===== src/rtl/aes_arb_ctrl.sv =====
// aes_arb_ctrl: two-port round-robin arbiter and load sequencer for a single AES_CH core.
// Skips the key load when the requested {key, mode} already sits in the core; a watchdog aborts hung jobs.
module aes_arb_ctrl #(
   parameter int TIMEOUT = 31,
   parameter int CW      = 5
) (
   input  logic         CLK,
   input  logic         RST,
   input  logic         r0_valid,
   output logic         r0_ready,
   input  logic [127:0] r0_key,
   input  logic [127:0] r0_din,
   input  logic         r0_mode,
   output logic         r0_resp_valid,
   input  logic         r0_resp_ready,
   output logic         r0_resp_err,
   input  logic         r1_valid,
   output logic         r1_ready,
   input  logic [127:0] r1_key,
   input  logic [127:0] r1_din,
   input  logic         r1_mode,
   output logic         r1_resp_valid,
   input  logic         r1_resp_ready,
   output logic         r1_resp_err,
   output logic [127:0] resp_dout,
   output logic [127:0] core_din,
   output logic [127:0] core_key,
   output logic         core_drdy,
   output logic         core_krdy,
   output logic         core_en,
   output logic         core_mode,
   input  logic [127:0] core_dout,
   input  logic         core_bsy,
   input  logic         core_dvld,
   output logic         busy
);

   typedef enum logic [2:0] {IDLE, KEY, KWAIT, DATA, WAIT, RESP} state_t;

   state_t        state_reg, state_next;
   logic [CW-1:0] wd_reg;
   logic          last_grant_reg, grant_reg;
   logic          cache_vld_reg, cache_mode_reg;
   logic [127:0]  cache_key_reg;
   logic [127:0]  core_din_reg, core_key_reg, resp_dout_reg;
   logic          core_mode_reg, core_drdy_reg, core_krdy_reg, core_en_reg, busy_reg;
   logic          err_reg, err_next;

   logic          sel, grant_now, hit, take, timeout, key_done, done, wd_expired;
   logic [127:0]  sel_key, sel_din;
   logic          sel_mode;
   logic [1:0]    resp_ready_vec, ready_vec, resp_valid_vec, resp_err_vec;

   // On a tie the requester that did not win last time is chosen.
   assign sel      = r0_valid ? (r1_valid & ~last_grant_reg) : 1'b1;
   assign sel_key  = sel ? r1_key  : r0_key;
   assign sel_din  = sel ? r1_din  : r0_din;
   assign sel_mode = sel ? r1_mode : r0_mode;
   assign hit      = cache_vld_reg && (cache_key_reg == sel_key) && (cache_mode_reg == sel_mode);

   assign wd_expired     = (wd_reg == CW'(TIMEOUT - 1));
   assign resp_ready_vec = {r1_resp_ready, r0_resp_ready};
   assign err_next       = timeout | (err_reg & ~done);

   always_comb begin
      state_next = state_reg;
      grant_now  = 1'b0;
      take       = 1'b0;
      timeout    = 1'b0;
      key_done   = 1'b0;
      done       = 1'b0;
      case (state_reg)
         IDLE: begin
            if (r0_valid || r1_valid) begin
               grant_now  = 1'b1;
               state_next = hit ? DATA : KEY;
            end
         end
         KEY: state_next = KWAIT;
         KWAIT: begin
            if (!core_bsy) begin
               key_done   = 1'b1;
               state_next = DATA;
            end else if (wd_expired) begin
               timeout    = 1'b1;
               state_next = RESP;
            end
         end
         // A core answering while Datardy is still high is accepted here.
         DATA: begin
            if (core_dvld) begin
               take       = 1'b1;
               state_next = RESP;
            end else begin
               state_next = WAIT;
            end
         end
         WAIT: begin
            if (core_dvld) begin
               take       = 1'b1;
               state_next = RESP;
            end else if (wd_expired) begin
               timeout    = 1'b1;
               state_next = RESP;
            end
         end
         RESP: begin
            if (resp_ready_vec[grant_reg]) begin
               done       = 1'b1;
               state_next = IDLE;
            end
         end
         default: state_next = IDLE;
      endcase
   end

   always_ff @(posedge CLK or negedge RST) begin
      if (!RST) begin
         state_reg      <= IDLE;
         wd_reg         <= '0;
         last_grant_reg <= 1'b1;
         grant_reg      <= 1'b0;
         cache_vld_reg  <= 1'b0;
         cache_key_reg  <= '0;
         cache_mode_reg <= 1'b0;
         core_din_reg   <= '0;
         core_key_reg   <= '0;
         core_mode_reg  <= 1'b0;
         core_drdy_reg  <= 1'b0;
         core_krdy_reg  <= 1'b0;
         core_en_reg    <= 1'b0;
         busy_reg       <= 1'b0;
         resp_dout_reg  <= '0;
         err_reg        <= 1'b0;
      end else begin
         state_reg     <= state_next;
         core_en_reg   <= 1'b1;
         core_krdy_reg <= (state_next == KEY);
         core_drdy_reg <= (state_next == DATA);
         busy_reg      <= (state_next != IDLE);
         err_reg       <= err_next;
         if ((state_next == KWAIT || state_next == WAIT) && state_next != state_reg)
            wd_reg <= '0;
         else if (state_reg == KWAIT || state_reg == WAIT)
            wd_reg <= wd_reg + CW'(1);
         if (grant_now) begin
            grant_reg     <= sel;
            core_key_reg  <= sel_key;
            core_din_reg  <= sel_din;
            core_mode_reg <= sel_mode;
         end
         if (key_done) begin
            cache_vld_reg  <= 1'b1;
            cache_key_reg  <= core_key_reg;
            cache_mode_reg <= core_mode_reg;
         end else if (timeout) begin
            cache_vld_reg  <= 1'b0;
         end
         if (take)
            resp_dout_reg <= core_dout;
         else if (timeout)
            resp_dout_reg <= '0;
         if (done)
            last_grant_reg <= grant_reg;
      end
   end

   // Per-requester handshake outputs, all registered.
   genvar gi;
   generate
      for (gi = 0; gi < 2; gi++) begin : g_req
         logic ready_reg, resp_valid_reg, resp_err_reg;
         always_ff @(posedge CLK or negedge RST) begin
            if (!RST) begin
               ready_reg      <= 1'b0;
               resp_valid_reg <= 1'b0;
               resp_err_reg   <= 1'b0;
            end else begin
               ready_reg      <= grant_now && (sel == 1'(gi));
               resp_valid_reg <= (state_next == RESP) && (grant_reg == 1'(gi));
               resp_err_reg   <= (state_next == RESP) && (grant_reg == 1'(gi)) && err_next;
            end
         end
         assign ready_vec[gi]      = ready_reg;
         assign resp_valid_vec[gi] = resp_valid_reg;
         assign resp_err_vec[gi]   = resp_err_reg;
      end
   endgenerate

   assign r0_ready      = ready_vec[0];
   assign r1_ready      = ready_vec[1];
   assign r0_resp_valid = resp_valid_vec[0];
   assign r1_resp_valid = resp_valid_vec[1];
   assign r0_resp_err   = resp_err_vec[0];
   assign r1_resp_err   = resp_err_vec[1];
   assign resp_dout     = resp_dout_reg;
   assign core_din      = core_din_reg;
   assign core_key      = core_key_reg;
   assign core_mode     = core_mode_reg;
   assign core_drdy     = core_drdy_reg;
   assign core_krdy     = core_krdy_reg;
   assign core_en       = core_en_reg;
   assign busy          = busy_reg;

endmodule


===== config.mk =====
export PLATFORM = asap7
export DESIGN_NAME = aes_arb_ctrl
export DESIGN_NICKNAME = d
export VERILOG_FILES = /design/src/rtl/aes_arb_ctrl.sv
export SDC_FILE = /design/constraint.sdc
export NUM_CORES = 1
export LEC_CHECK = 0
export ABC_AREA = 1
export CAP_MARGIN = 25
export CORE_MARGIN = 1
export CORE_UTILIZATION = 41
export CORNER = WC
export CTS_BUF_LIST = BUFx2_ASAP7_75t_R BUFx4_ASAP7_75t_R BUFx8_ASAP7_75t_R
export DETAILED_ROUTE_END_ITERATION = 8
export DONT_BUFFER_PORTS = 1
export PLACE_DENSITY = 0.58
export SLEW_MARGIN = 20
export SYNTH_ARGS = -nofsm -noshare
export SYNTH_HDL_FRONTEND = slang
export SYNTH_SLANG_ARGS = --single-unit

===== constraint.sdc =====
# times in ps, capacitances in fF
create_clock -name CLK -period 1575 [get_ports CLK]
set_input_delay 236.25 -clock CLK [delete_from_list [all_inputs] [get_ports CLK]]
set_output_delay 236.25 -clock CLK [all_outputs]
set_load 1 [all_outputs]

# [Word level (Yosys, flattened, before mapping)]
# Index checks and enable logic that the tools add are counted.
[word_totals] regBits=536 input_bits=650 output_inout_bits=395 elab_cells=95
[op_classes] add_sub_neg=1 magnitude_cmp=1 n_eq_ne=14 n_mux=32 bitwise=7 n_reduce_logical=18
[ops] op="two-way mux 128 bit" n=4
[ops] op="== test 128 bit" n=1
[ops] op="two-way mux 1 bit" n=18
[ops] op="case mux 3 bit (6 select lines)" n=1
[ops] op="two-way mux 3 bit" n=5
[ops] op="== test 3 x 2 -> 1 bit (second input constant)" n=4
[ops] op="== test 3 bit (second input constant)" n=4
[ops] op="two-way mux 5 bit" n=2
[ops] op="logical AND 1 bit" n=9
[ops] op="== test 3 x 1 -> 1 bit (second input constant)" n=2
[ops] op="nonzero test 2 bit" n=3
[ops] op="adder 5 x 1 -> 5 bit (second input constant)" n=1
[ops] op="== test 5 bit (second input constant)" n=1
[ops] op="NOT 1 bit" n=4
[ops] op="zero test 3 bit" n=1
[ops] op="logical OR 1 bit" n=3
[ops] op="!= test 3 bit" n=1
[ops] op="nonzero test 3 bit" n=1
[ops] op="AND 1 bit" n=2
[ops] op="less-than comparator 1 x 2 -> 1 bit (second input constant)" n=1
[ops] op="two-way mux 2 bit" n=1
[ops] op="case mux 1 bit (2 select lines)" n=1
[ops] op="OR reduction 2 bit" n=1
[ops] op="== test 1 bit" n=1
[ops] op="bitwise OR 1 bit" n=1

# [Longest topological paths before layout]
# Gate-level depths: netlist (run 1).
[depth] ltp_word=14 depth_mapped=16 ltp_nobuf=14

# [Worst setup path after synthesis (run 1)]
# No wires, ideal clock.
[synth_timing] kind="input to register" startpoint="input r1_valid" endpoint="register wd_reg[0]" setup_ps=40.3 arrival_time_ps=704.1 required_time_ps=1534.7 setup_slack_ps=830.6 path_stages=15 n_path_buf=3 path_cell_list="BUFx3 NAND2x2 NAND2x2 BUFx6f BUFx3 NAND2x1 AOI21x1 NOR2x1 NAND2x1 NOR3x1 NAND3x1 NOR3x1 AOI21x1 NAND2x2 AOI21x1"
[synth_between] elab_chain_cells=13 elab_cells_between_ends=19 cone_classes="5 x eq/ne; 7 x mux; 1 x bitwise; 6 x reduce/logical"
[synth_rtl] item="start: declaration" line="17" text="input logic r1_valid,"
[synth_rtl] item="AND 1 bit" line="55" text="assign sel = r0_valid ? (r1_valid & ~last_grant_reg) : 1'b1;"
[synth_rtl] item="two-way mux 1 bit" line="55"
[synth_rtl] item="two-way mux 128 bit" line="56" text="assign sel_key = sel ? r1_key : r0_key;"
[synth_rtl] item="== test 128 bit" line="59" text="assign hit = cache_vld_reg && (cache_key_reg == sel_key) && (cache_mode_reg == sel_mode);"
[synth_rtl] item="logical AND 1 bit (2 in series)" line="59"
[synth_rtl] item="two-way mux 2 bit" line="76" text="state_next = hit ? DATA : KEY;"
[synth_rtl] item="two-way mux 3 bit *" line="74" text="if (r0_valid || r1_valid) begin"
[synth_rtl] item="case mux 3 bit (6 select lines) *" line="72" text="case (state_reg)"
[synth_rtl] item="== test 3 x 2 -> 1 bit or == test 3 bit (tied branches)" line="142" text="if ((state_next == KWAIT || state_next == WAIT) && state_next != state_reg)"
[synth_rtl] item="logical OR 1 bit" line="142"
[synth_rtl] item="logical AND 1 bit *" line="142"
[synth_rtl] item="two-way mux 5 bit or nonzero test 2 bit (tied branches)"
[synth_rtl] item="end signal: assignment" line="145" text="wd_reg <= wd_reg + CW'(1);"
[synth_rtl] item="end: declaration" line="41" text="logic [CW-1:0] wd_reg;"
# Mark *: on every way between the ends. The rest lies on a longest branch, timed or not.
# A chain may end at the register's enable or synchronous reset.

# [Worst setup path after layout (run 1)]
[layout_timing] startpoint="input r0_valid" endpoint="register wd_reg[0]"
[layout_between] elab_chain_cells=12 elab_cells_between_ends=18 cone_classes="5 x eq/ne; 7 x mux; 6 x reduce/logical"
[layout_rtl] item="start: declaration" line="9" text="input logic r0_valid,"
[layout_rtl] item="two-way mux 1 bit" line="55"
[layout_rtl] item="two-way mux 128 bit" line="56"
[layout_rtl] item="== test 128 bit" line="59"
[layout_rtl] item="logical AND 1 bit (2 in series)" line="59"
[layout_rtl] item="two-way mux 2 bit" line="76"
[layout_rtl] item="two-way mux 3 bit *" line="74"
[layout_rtl] item="case mux 3 bit (6 select lines) *" line="72"
[layout_rtl] item="== test 3 x 2 -> 1 bit or == test 3 bit (tied branches)" line="142"
[layout_rtl] item="logical OR 1 bit" line="142"
[layout_rtl] item="logical AND 1 bit *" line="142"
[layout_rtl] item="two-way mux 5 bit or nonzero test 2 bit (tied branches)"
# Marks and branches as above.

==> results of run 1 <==
[layer usage]
layer	global-route usage (%)	share of wire, %	vias to the layer above
M1	-	-	11648
M7	0	0	-
M2	28.6	32	18912
M5	7.23	9.0	24
M3	23.5	40	2905
M6	0	0.098	10
M4	10.7	19	787
[worst reg2reg max path: cells and delay by family, from the launching register on]
family	cells	stage delay, ps
compound gates	3	117
buf+inv	2	247
flops	1	111
simple gates	10	372
[through the flow]
stage,instance area (sq um),power [uW]
final,507,1660
after CTS,501,1650
after global routing,507,1720
after floorplan,485,1240
after detailed placement,483,1360
after global placement,481,1360
[layout make-up]
| cell class | count | area (sq um) | area share, % |
|---|---|---|---|
| multi-input combinational | 2047 | 211 | 41.6 |
| tie | 537 | 23.5 | 4.63 |
| tap | 311 | 9.07 | 1.79 |
| timing repair buffer | 62 | 12.3 | 2.42 |
| inverter | 681 | 30.0 | 5.91 |
| sequential | 536 | 203 | 40.1 |
| clock inverter | 11 | 0.758 | 0.150 |
| clock buffer | 110 | 17.4 | 3.43 |
[final timing paths]
check                      slack [ps]           start  cells after the start       endpoint
max                               625        r0_valid                     16      wd_reg[0]
min                                70             RST                      0    core_din[3]
max reg2reg                       690  last_grant_reg                     15      wd_reg[0]
min reg2reg                        85   core_key[104]                      1  core_key[104]
max in group asynchronous        1154             RST                      3  core_key[100]
min in group CLK                   85   core_key[104]                      1  core_key[104]
[synthesized netlist by cell type, drive strengths merged]
cell       instances
INV              681
AO21             541
DFFASRHQN        536
NOR2             280
BUF              237
NAND2            218
AOI21            189
AND3             168
OA21             167
OAI21            143
AO22             128
NAND3            118
AOI211            39
AND2              22
XOR2              13
OR3                8
NOR3               4
OAI22              3
XNOR2              3
OR5                2
OR2                1
TIEHI              1
[logic make-up after synthesis]
family / count (synthesis) / share of synthesized area (%)
AND/OR/NAND/NOR: 821 / 17.5
flip-flops: 536 / 44.0
buffers and inverters: 918 / 10.4
XOR/XNOR: 16 / 0.556
other: 1 / 0.00947
AO/OA/AOI/OAI: 1210 / 27.5
[power by group]
part / internal [uW] / switching [uW] / leakage [uW]
clock: 164 / 120 / 0.331
sequential: 535 / 69.7 / 1.26
combinational: 307 / 461 / 2.66
==> impl_results.md, run 1 <==
- Flip-flop and latch count after synthesis: around 540
- Share of layout cells above drive strength 1: under 10%
- Post-synthesis instance area: roughly 460 sq um
- Yosys Warn Count: 1
- Timing-limited maximum frequency: between 1 and 1.5 GHz
- Max Buffers Root-to-Sink: 3
- Effective utilization at floorplan: about two fifths
- CTS tree: done
- Starting DRC count in detailed routing: slightly above 700
- Post-detailed-route count of antenna-violating nets: 0
- Max-slew violations: 0
- CP max stage delay: approximately 130 ps
- Post-synthesis to final-layout area growth: 9.73%
- Total overflow reported by the global router: 0
- Total vias in the final route: about 34000
- Clock-pin transition on the worst setup and hold timing paths: between 20 and 25 ps
- Crit-path max FO: just under 90
- Buffer type at the clock tree root: BUFx8_ASAP7_75t_R
- Count of unique library cells instantiated by Yosys: 29
- Latest clock arrival within the worst-skew pair: ~130 ps
- Routability congestion estimate from global placement: 0.659
- Max rail drop VDD: 0.922 mV
- Post-synthesis sequential area ratio: approximately 44%
- Worst max-slew margin expressed relative to the limit: 7.88%
- Class of the most critical setup path: primary input to flip-flop
- Dominant delay contributor by cell family on the critical path: buffers and inverters
- Average wire per cell in the routed design: 3.57 um
- Number of standard cells after synthesis: between 3000 and 4000
- Global router's overall resource usage: ~14%
- Result of the run: finished, final reports clean
- I/O pin count: ~1000
- TritonCTS Buffers: 71
- Length of routed wiring on M2: about 5000 um
- Number of standard cells in the final layout excluding fillers: 4295
- Final min period: roughly 950 ps
- Detailed placement HPWL: 11500 um
- Number of setup violations in the final report: 0
- Post-placement cell count: 4152
- Number of H-tree levels: 3
- Core ar.: around 1100 sq um
- Top library cells by usage in the layout, fill and taps aside: INVx1_ASAP7_75t_R (677), AO21x1_ASAP7_75t_R (541), TIEHIx1_ASAP7_75t_R (537)
- Floorplan row count: about 120
- Critical path buffers and inverters: 4
- Max-cap violations: 0
- M3 WL post-DR: a little over 6000 um
- Path class of the lowest-slack min-delay path: primary input to async pin
- Slowest-stage cell, CP: BUFx2_ASAP7_75t_R
- Transition time at the pin with the least slew margin: a little under 300 ps
- Main area contributors after synthesis: DFFASRHQNx1_ASAP7_75t_R (44%), AO21x1_ASAP7_75t_R (10%), INVx1_ASAP7_75t_R (6.4%)
- Number of failing hold endpoints at the final stage: 0
- Total Negative Setup Slacks: 0 ps
- Post-layout utilization of the core: between 40% and 50%
- Antenna diode count: 0
- Total power density per cell area: 3280 nW/um^2
- Arrival time at the worst endpoint: approximately 1000 ps
- Largest net degree at the start of global routing: ~230
- Die Y: about 36 um
- Hold-fix buffer count after cts: 0
- Iteration count of the initial detailed-routing pass: 4
- Worst-case clock skew: around 10 ps
- Total wirelength of the detailed-routed design: around 15000 um
- Setup fix buffers added after clock tree synthesis: 0
- Sum of M4 wire segment lengths after detailed routing: ~2800 um
- Crit path launch type: primary input
- Filler Cell Count: a little under 6000
- Top-area cell type share of the netlist area: 44.0%
- Worst-path cell chain: BUFx24 -> INVx5 -> BUFx16f -> BUFx2 -> AOI211x1 -> OAI21x1 -> NAND2x1 -> NAND2x1 -> NOR2x1 -> NAND2x1 -> NOR2x1 -> NAND2x1 -> NOR3x1 -> AOI21x1 -> NAND2x2 -> AOI21x1
- DIE AREA: about 1300 sq um
- Remaining design rule violation count: 0
- Number of buffers added on ports: 0
- Dominant cell type by count on the critical path: NAND2x1_ASAP7_75t_R
- Required time reported for the critical path endpoint: about 1700 ps
- Critical path endpoint category: flip-flop
- Number of gates resized after cts: 0
- Number of global-route vias before repair: ~29000
- Fin crit share: about three fifths
- Average vias per placed instance: about 8.0
- Number of clock sinks: approximately 540
- Mean area per synthesized cell: between 0.1 and 0.15 sq um
- Final-stage net count: roughly 4600
- Placement-stage worst setup slack: around 540 ps
- Die outline width: 35.6 um
- Cell type with the highest aggregate area in the netlist: DFFASRHQNx1_ASAP7_75t_R
- RSZ-0062 raised after global routing: no
- Worst hold margin: 69.9 ps
- Wire length of the first global-routing pass: between 20000 and 25000 um
- Smallest setup slack after layout: approximately 620 ps
- Standby leakage power: 4.26 uW
- Commonest non-fill, non-tap cell in the layout: INVx1_ASAP7_75t_R
(Power assumes the default switching activity.)
==> run 2: changes to the inputs <==
ABC_AREA = 0   (was 1)
clock period = 990 ps   (was 1575 ps; I/O delays follow)
==> run 2 against run 1 <==
  * Combinational power increased by 57%
  * Flip-flop and latch count stayed put
  * Sequential power is 82% higher
  * Non-clock buffer count down 3
  * Global-route usage rose by 0.65 points
  * Clock power is 48% higher
  * Die area down 2.2%
  * Wire length grew 2.2%
  * Critical path depth shrank 6
  * Register-to-register slack got worse by 530 ps
  * Utilization barely moved
  * Cell count decreased by 4.2%
==> impl_results.md, run 2 <==
- Number of buffers added on ports: 0
- Die outline width: 35.2 um
- Timing-limited maximum frequency: 1.21 GHz
- Detailed placement HPWL: between 10000 and 15000 um
- Die Y: 35.2 um
- Most common flop cell mapped by yosys: DFFASRHQNx1_ASAP7_75t_R
- Critical path endpoint category: flip-flop
- Arrival time at the worst endpoint: 950 ps
- Average vias per placed instance: roughly 8.4
- Transition time at the pin with the least slew margin: 258 ps
- Clock-pin transition on the worst setup and hold timing paths: approximately 22 ps
- Area of the multi-input gates: 206 sq um
- Max rail drop VDD: about 1.9 mV
- Length of routed wiring on M2: a little under 5000 um
- Total Negative Setup Slacks: 0 ps
- Xor and xnor area share after synthesis: 0.782%
- Sum of M4 wire segment lengths after detailed routing: just under 3000 um
- Cells on worst reg2reg path: 10
- TritonCTS Buffers: 72
- Final-stage net count: 4412
- Total power density per cell area: around 5600 nW/um^2
- Dominant combinational cell family by area after synthesis: compound AO/OA/AOI/OAI gates
- Number of H-tree levels: 3
- Starting DRC count in detailed routing: just over 900
- Setup fix buffers added after clock tree synthesis: 0
- Worst-case clock skew: around 9.8 ps
- Most frequent cells after synthesis: INVx1_ASAP7_75t_R (578), DFFASRHQNx1_ASAP7_75t_R (536), OA21x2_ASAP7_75t_R (516), NAND2x1_ASAP7_75t_R (380), BUFx2_ASAP7_75t_R (206)
- I/O pin count: 1045
- Share of synthesized flip-flops with an asynchronous set or reset: 100%
- CP max stage delay: 133 ps
- Post-detailed-route count of antenna-violating nets: 0
- R2R Path End: wd_reg[3]
- Dominant cell type by count on the critical path: OR4x1_ASAP7_75t_R
- Max-slew violations: 0
- Mean area per synthesized cell: about 0.14 sq um
- Slowest-stage cell, CP: DFFASRHQNx1_ASAP7_75t_R
- Count of unique library cells instantiated by Yosys: 42
- Filler Cell Count: around 5800
- Class of the most critical setup path: flip-flop to flip-flop
- Required time reported for the critical path endpoint: between 1000 and 1500 ps
- Worst max-slew margin expressed relative to the limit: slightly below 20%
- Buffer type at the clock tree root: BUFx8_ASAP7_75t_R
- Final min period: about 830 ps
- Latest clock arrival within the worst-skew pair: about 140 ps
- RSZ-0062 raised after global routing: no
- Commonest non-fill, non-tap cell in the layout: INVx1_ASAP7_75t_R
- Iteration count of the initial detailed-routing pass: 4
- Post-synthesis instance area: approximately 450 sq um
- Average wire per cell in the routed design: 3.81 um
- Post-synthesis sequential area ratio: 45.0%
- Post-route cell area: 492 sq um
- Cell type with the highest aggregate area in the netlist: DFFASRHQNx1_ASAP7_75t_R
- DIE AREA: between 1000 and 1500 sq um
- M3 WL post-DR: ~6500 um
- Floorplan row count: 122
- Top library cells by usage in the layout, fill and taps aside: INVx1_ASAP7_75t_R (578), TIEHIx1_ASAP7_75t_R (537), DFFASRHQNx1_ASAP7_75t_R (536)
- Max-cap violations: 0
- Number of cells on the worst hold path: 1
- Effective utilization at floorplan: between 40% and 50%
- CTS tree: done
- Standby leakage power: roughly 4.3 uW
- Global router's overall resource usage: between 10% and 20%
- Post-synthesis to final-layout area growth: 9.08%
- Yosys Warn Count: 1
- Total overflow reported by the global router: 0
- Top-area cell type share of the netlist area: between 40% and 50%
- Total wirelength of the detailed-routed design: between 15000 and 20000 um
- Wire length of the first global-routing pass: between 20000 and 25000 um
- Crit Reg-Reg Startpoint: last_grant_reg
- Total vias in the final route: about 34000
- Main area contributors after synthesis: DFFASRHQNx1_ASAP7_75t_R (45%), OA21x2_ASAP7_75t_R (12%), NAND2x1_ASAP7_75t_R (7.4%)
- Share of layout cells above drive strength 1: 25.1%
- Worst-path cell chain: NAND2x2 -> AND2x4 -> BUFx6f -> AOI211x1 -> OR4x1 -> OR5x1 -> OR4x1 -> OR4x1 -> OA31x2 -> OA31x2
- Number of standard cells after synthesis: ~3300
- Number of failing hold endpoints at the final stage: 0
- Source of the worst hold timing path: core_dout[119]
- Routability congestion estimate from global placement: roughly 0.67
- Remaining design rule violation count: 0
- Number of setup violations in the final report: 0
- Share of the synthesized area in compound gates (AO/OA/AOI/OAI): a little under 30%
- End point of the worst hold path: resp_dout[119]
- Flip-flop and latch count after synthesis: 536
- Fin crit share: 83.7%
- Adder-Cell Fraction of Synth Area: 0%
- Library cell with the highest instance count after synthesis: INVx1_ASAP7_75t_R
- Result of the run: finished, final reports clean
- Combined flip-flop and latch cell area: 203 sq um
- Max Buffers Root-to-Sink: 3
- Antenna diode count: 0
- Crit-path max FO: 47
- Crit path launch type: flip-flop
- Core ar.: between 1000 and 1500 sq um
- Largest net degree at the start of global routing: 113
- Standard cell area after detailed placement: 472 sq um
- Register-to-register setup slack: 162 ps
- Simple logic cell fraction of the synthesized area: between 10% and 20%
- Number of global-route vias before repair: 29219
- Path class of the lowest-slack min-delay path: primary input to flip-flop
- Number of clock sinks: 536
run 2: worst max path at each step:
stage | startpoint | endpoint | slack (ps) | depth (start not counted)
5_1_grt | last_grant_reg | state_reg[1] | 152 | 10
2_1_floorplan | r0_valid | state_reg[1] | 313 | 11
3_5_place_dp | r0_valid | state_reg[1] | 143 | 10
4_1_cts | last_grant_reg | core_drdy | 164 | 10
6_report | last_grant_reg | wd_reg[3] | 162 | 10
3_3_place_gp | r0_valid | state_reg[1] | 154 | 10
run 2: area by class of cell:
cell class	count	share of cell area, %
Multi-Input combinational cell	1977	41.8
Clock inverter	14	0.261
Clock buffer	106	3.19
Sequential cell	536	41.3
Inverter	579	5.16
Timing Repair Buffer	59	1.67
Tap cell	306	1.81
Tie cell	537	4.77
run 2: cells by family after synthesis:
family                    count (synthesis)
DFF                                     536
AOI/OAI and AO/OA                      1201
and+or+nand+nor                         754
buffers and inverters                   801
xor gates and xnor gates                 22
other                                     1
run 2: per-stage QoR:
stage	total power (uW)	std cells	hold WS, ps	utilization [%]	setup slack (ps)
after floorplan	2080	3851	80.7	-	313
after CTS	2730	4105	5.83	44.9	164
after global routing	2830	4114	6.99	45.1	152
after detailed placement	2300	3985	83.7	43.3	143
after global placement	2300	3985	83.2	43.3	154
final	2730	4114	23.7	45.1	162
run 2: repair_timing:
| action | in CTS | in global routing |
|---|---|---|
| resized for setup | 0 | 0 |
| hold endpoints to repair | 0 | 1 |
| hold buffers | 0 | 1 |
run 2: where the power goes:
group          switching (uW)  internal [uW]
sequential                217            882
clock                     189            234
combinational             650            555
total                    1060           1670
run 2: per-layer routing:
layer | vias to the layer above | global-route usage [%] | share of wire [%]
M6 | 8 | 0.230 | 0.18
M1 | 11429 | - | -
M2 | 19063 | 29.6 | 32
M5 | 16 | 5.95 | 7.3
M7 | - | 0 | 0
M4 | 814 | 11.7 | 19
M3 | 3087 | 25.6 | 42
run 2: worst max-delay path: cells and delay by family, from the launching register on:
kind	cells	cell delay [ps]
simple gates	6	413
buf+inv	1	80
compound gates	3	148
flops	1	133
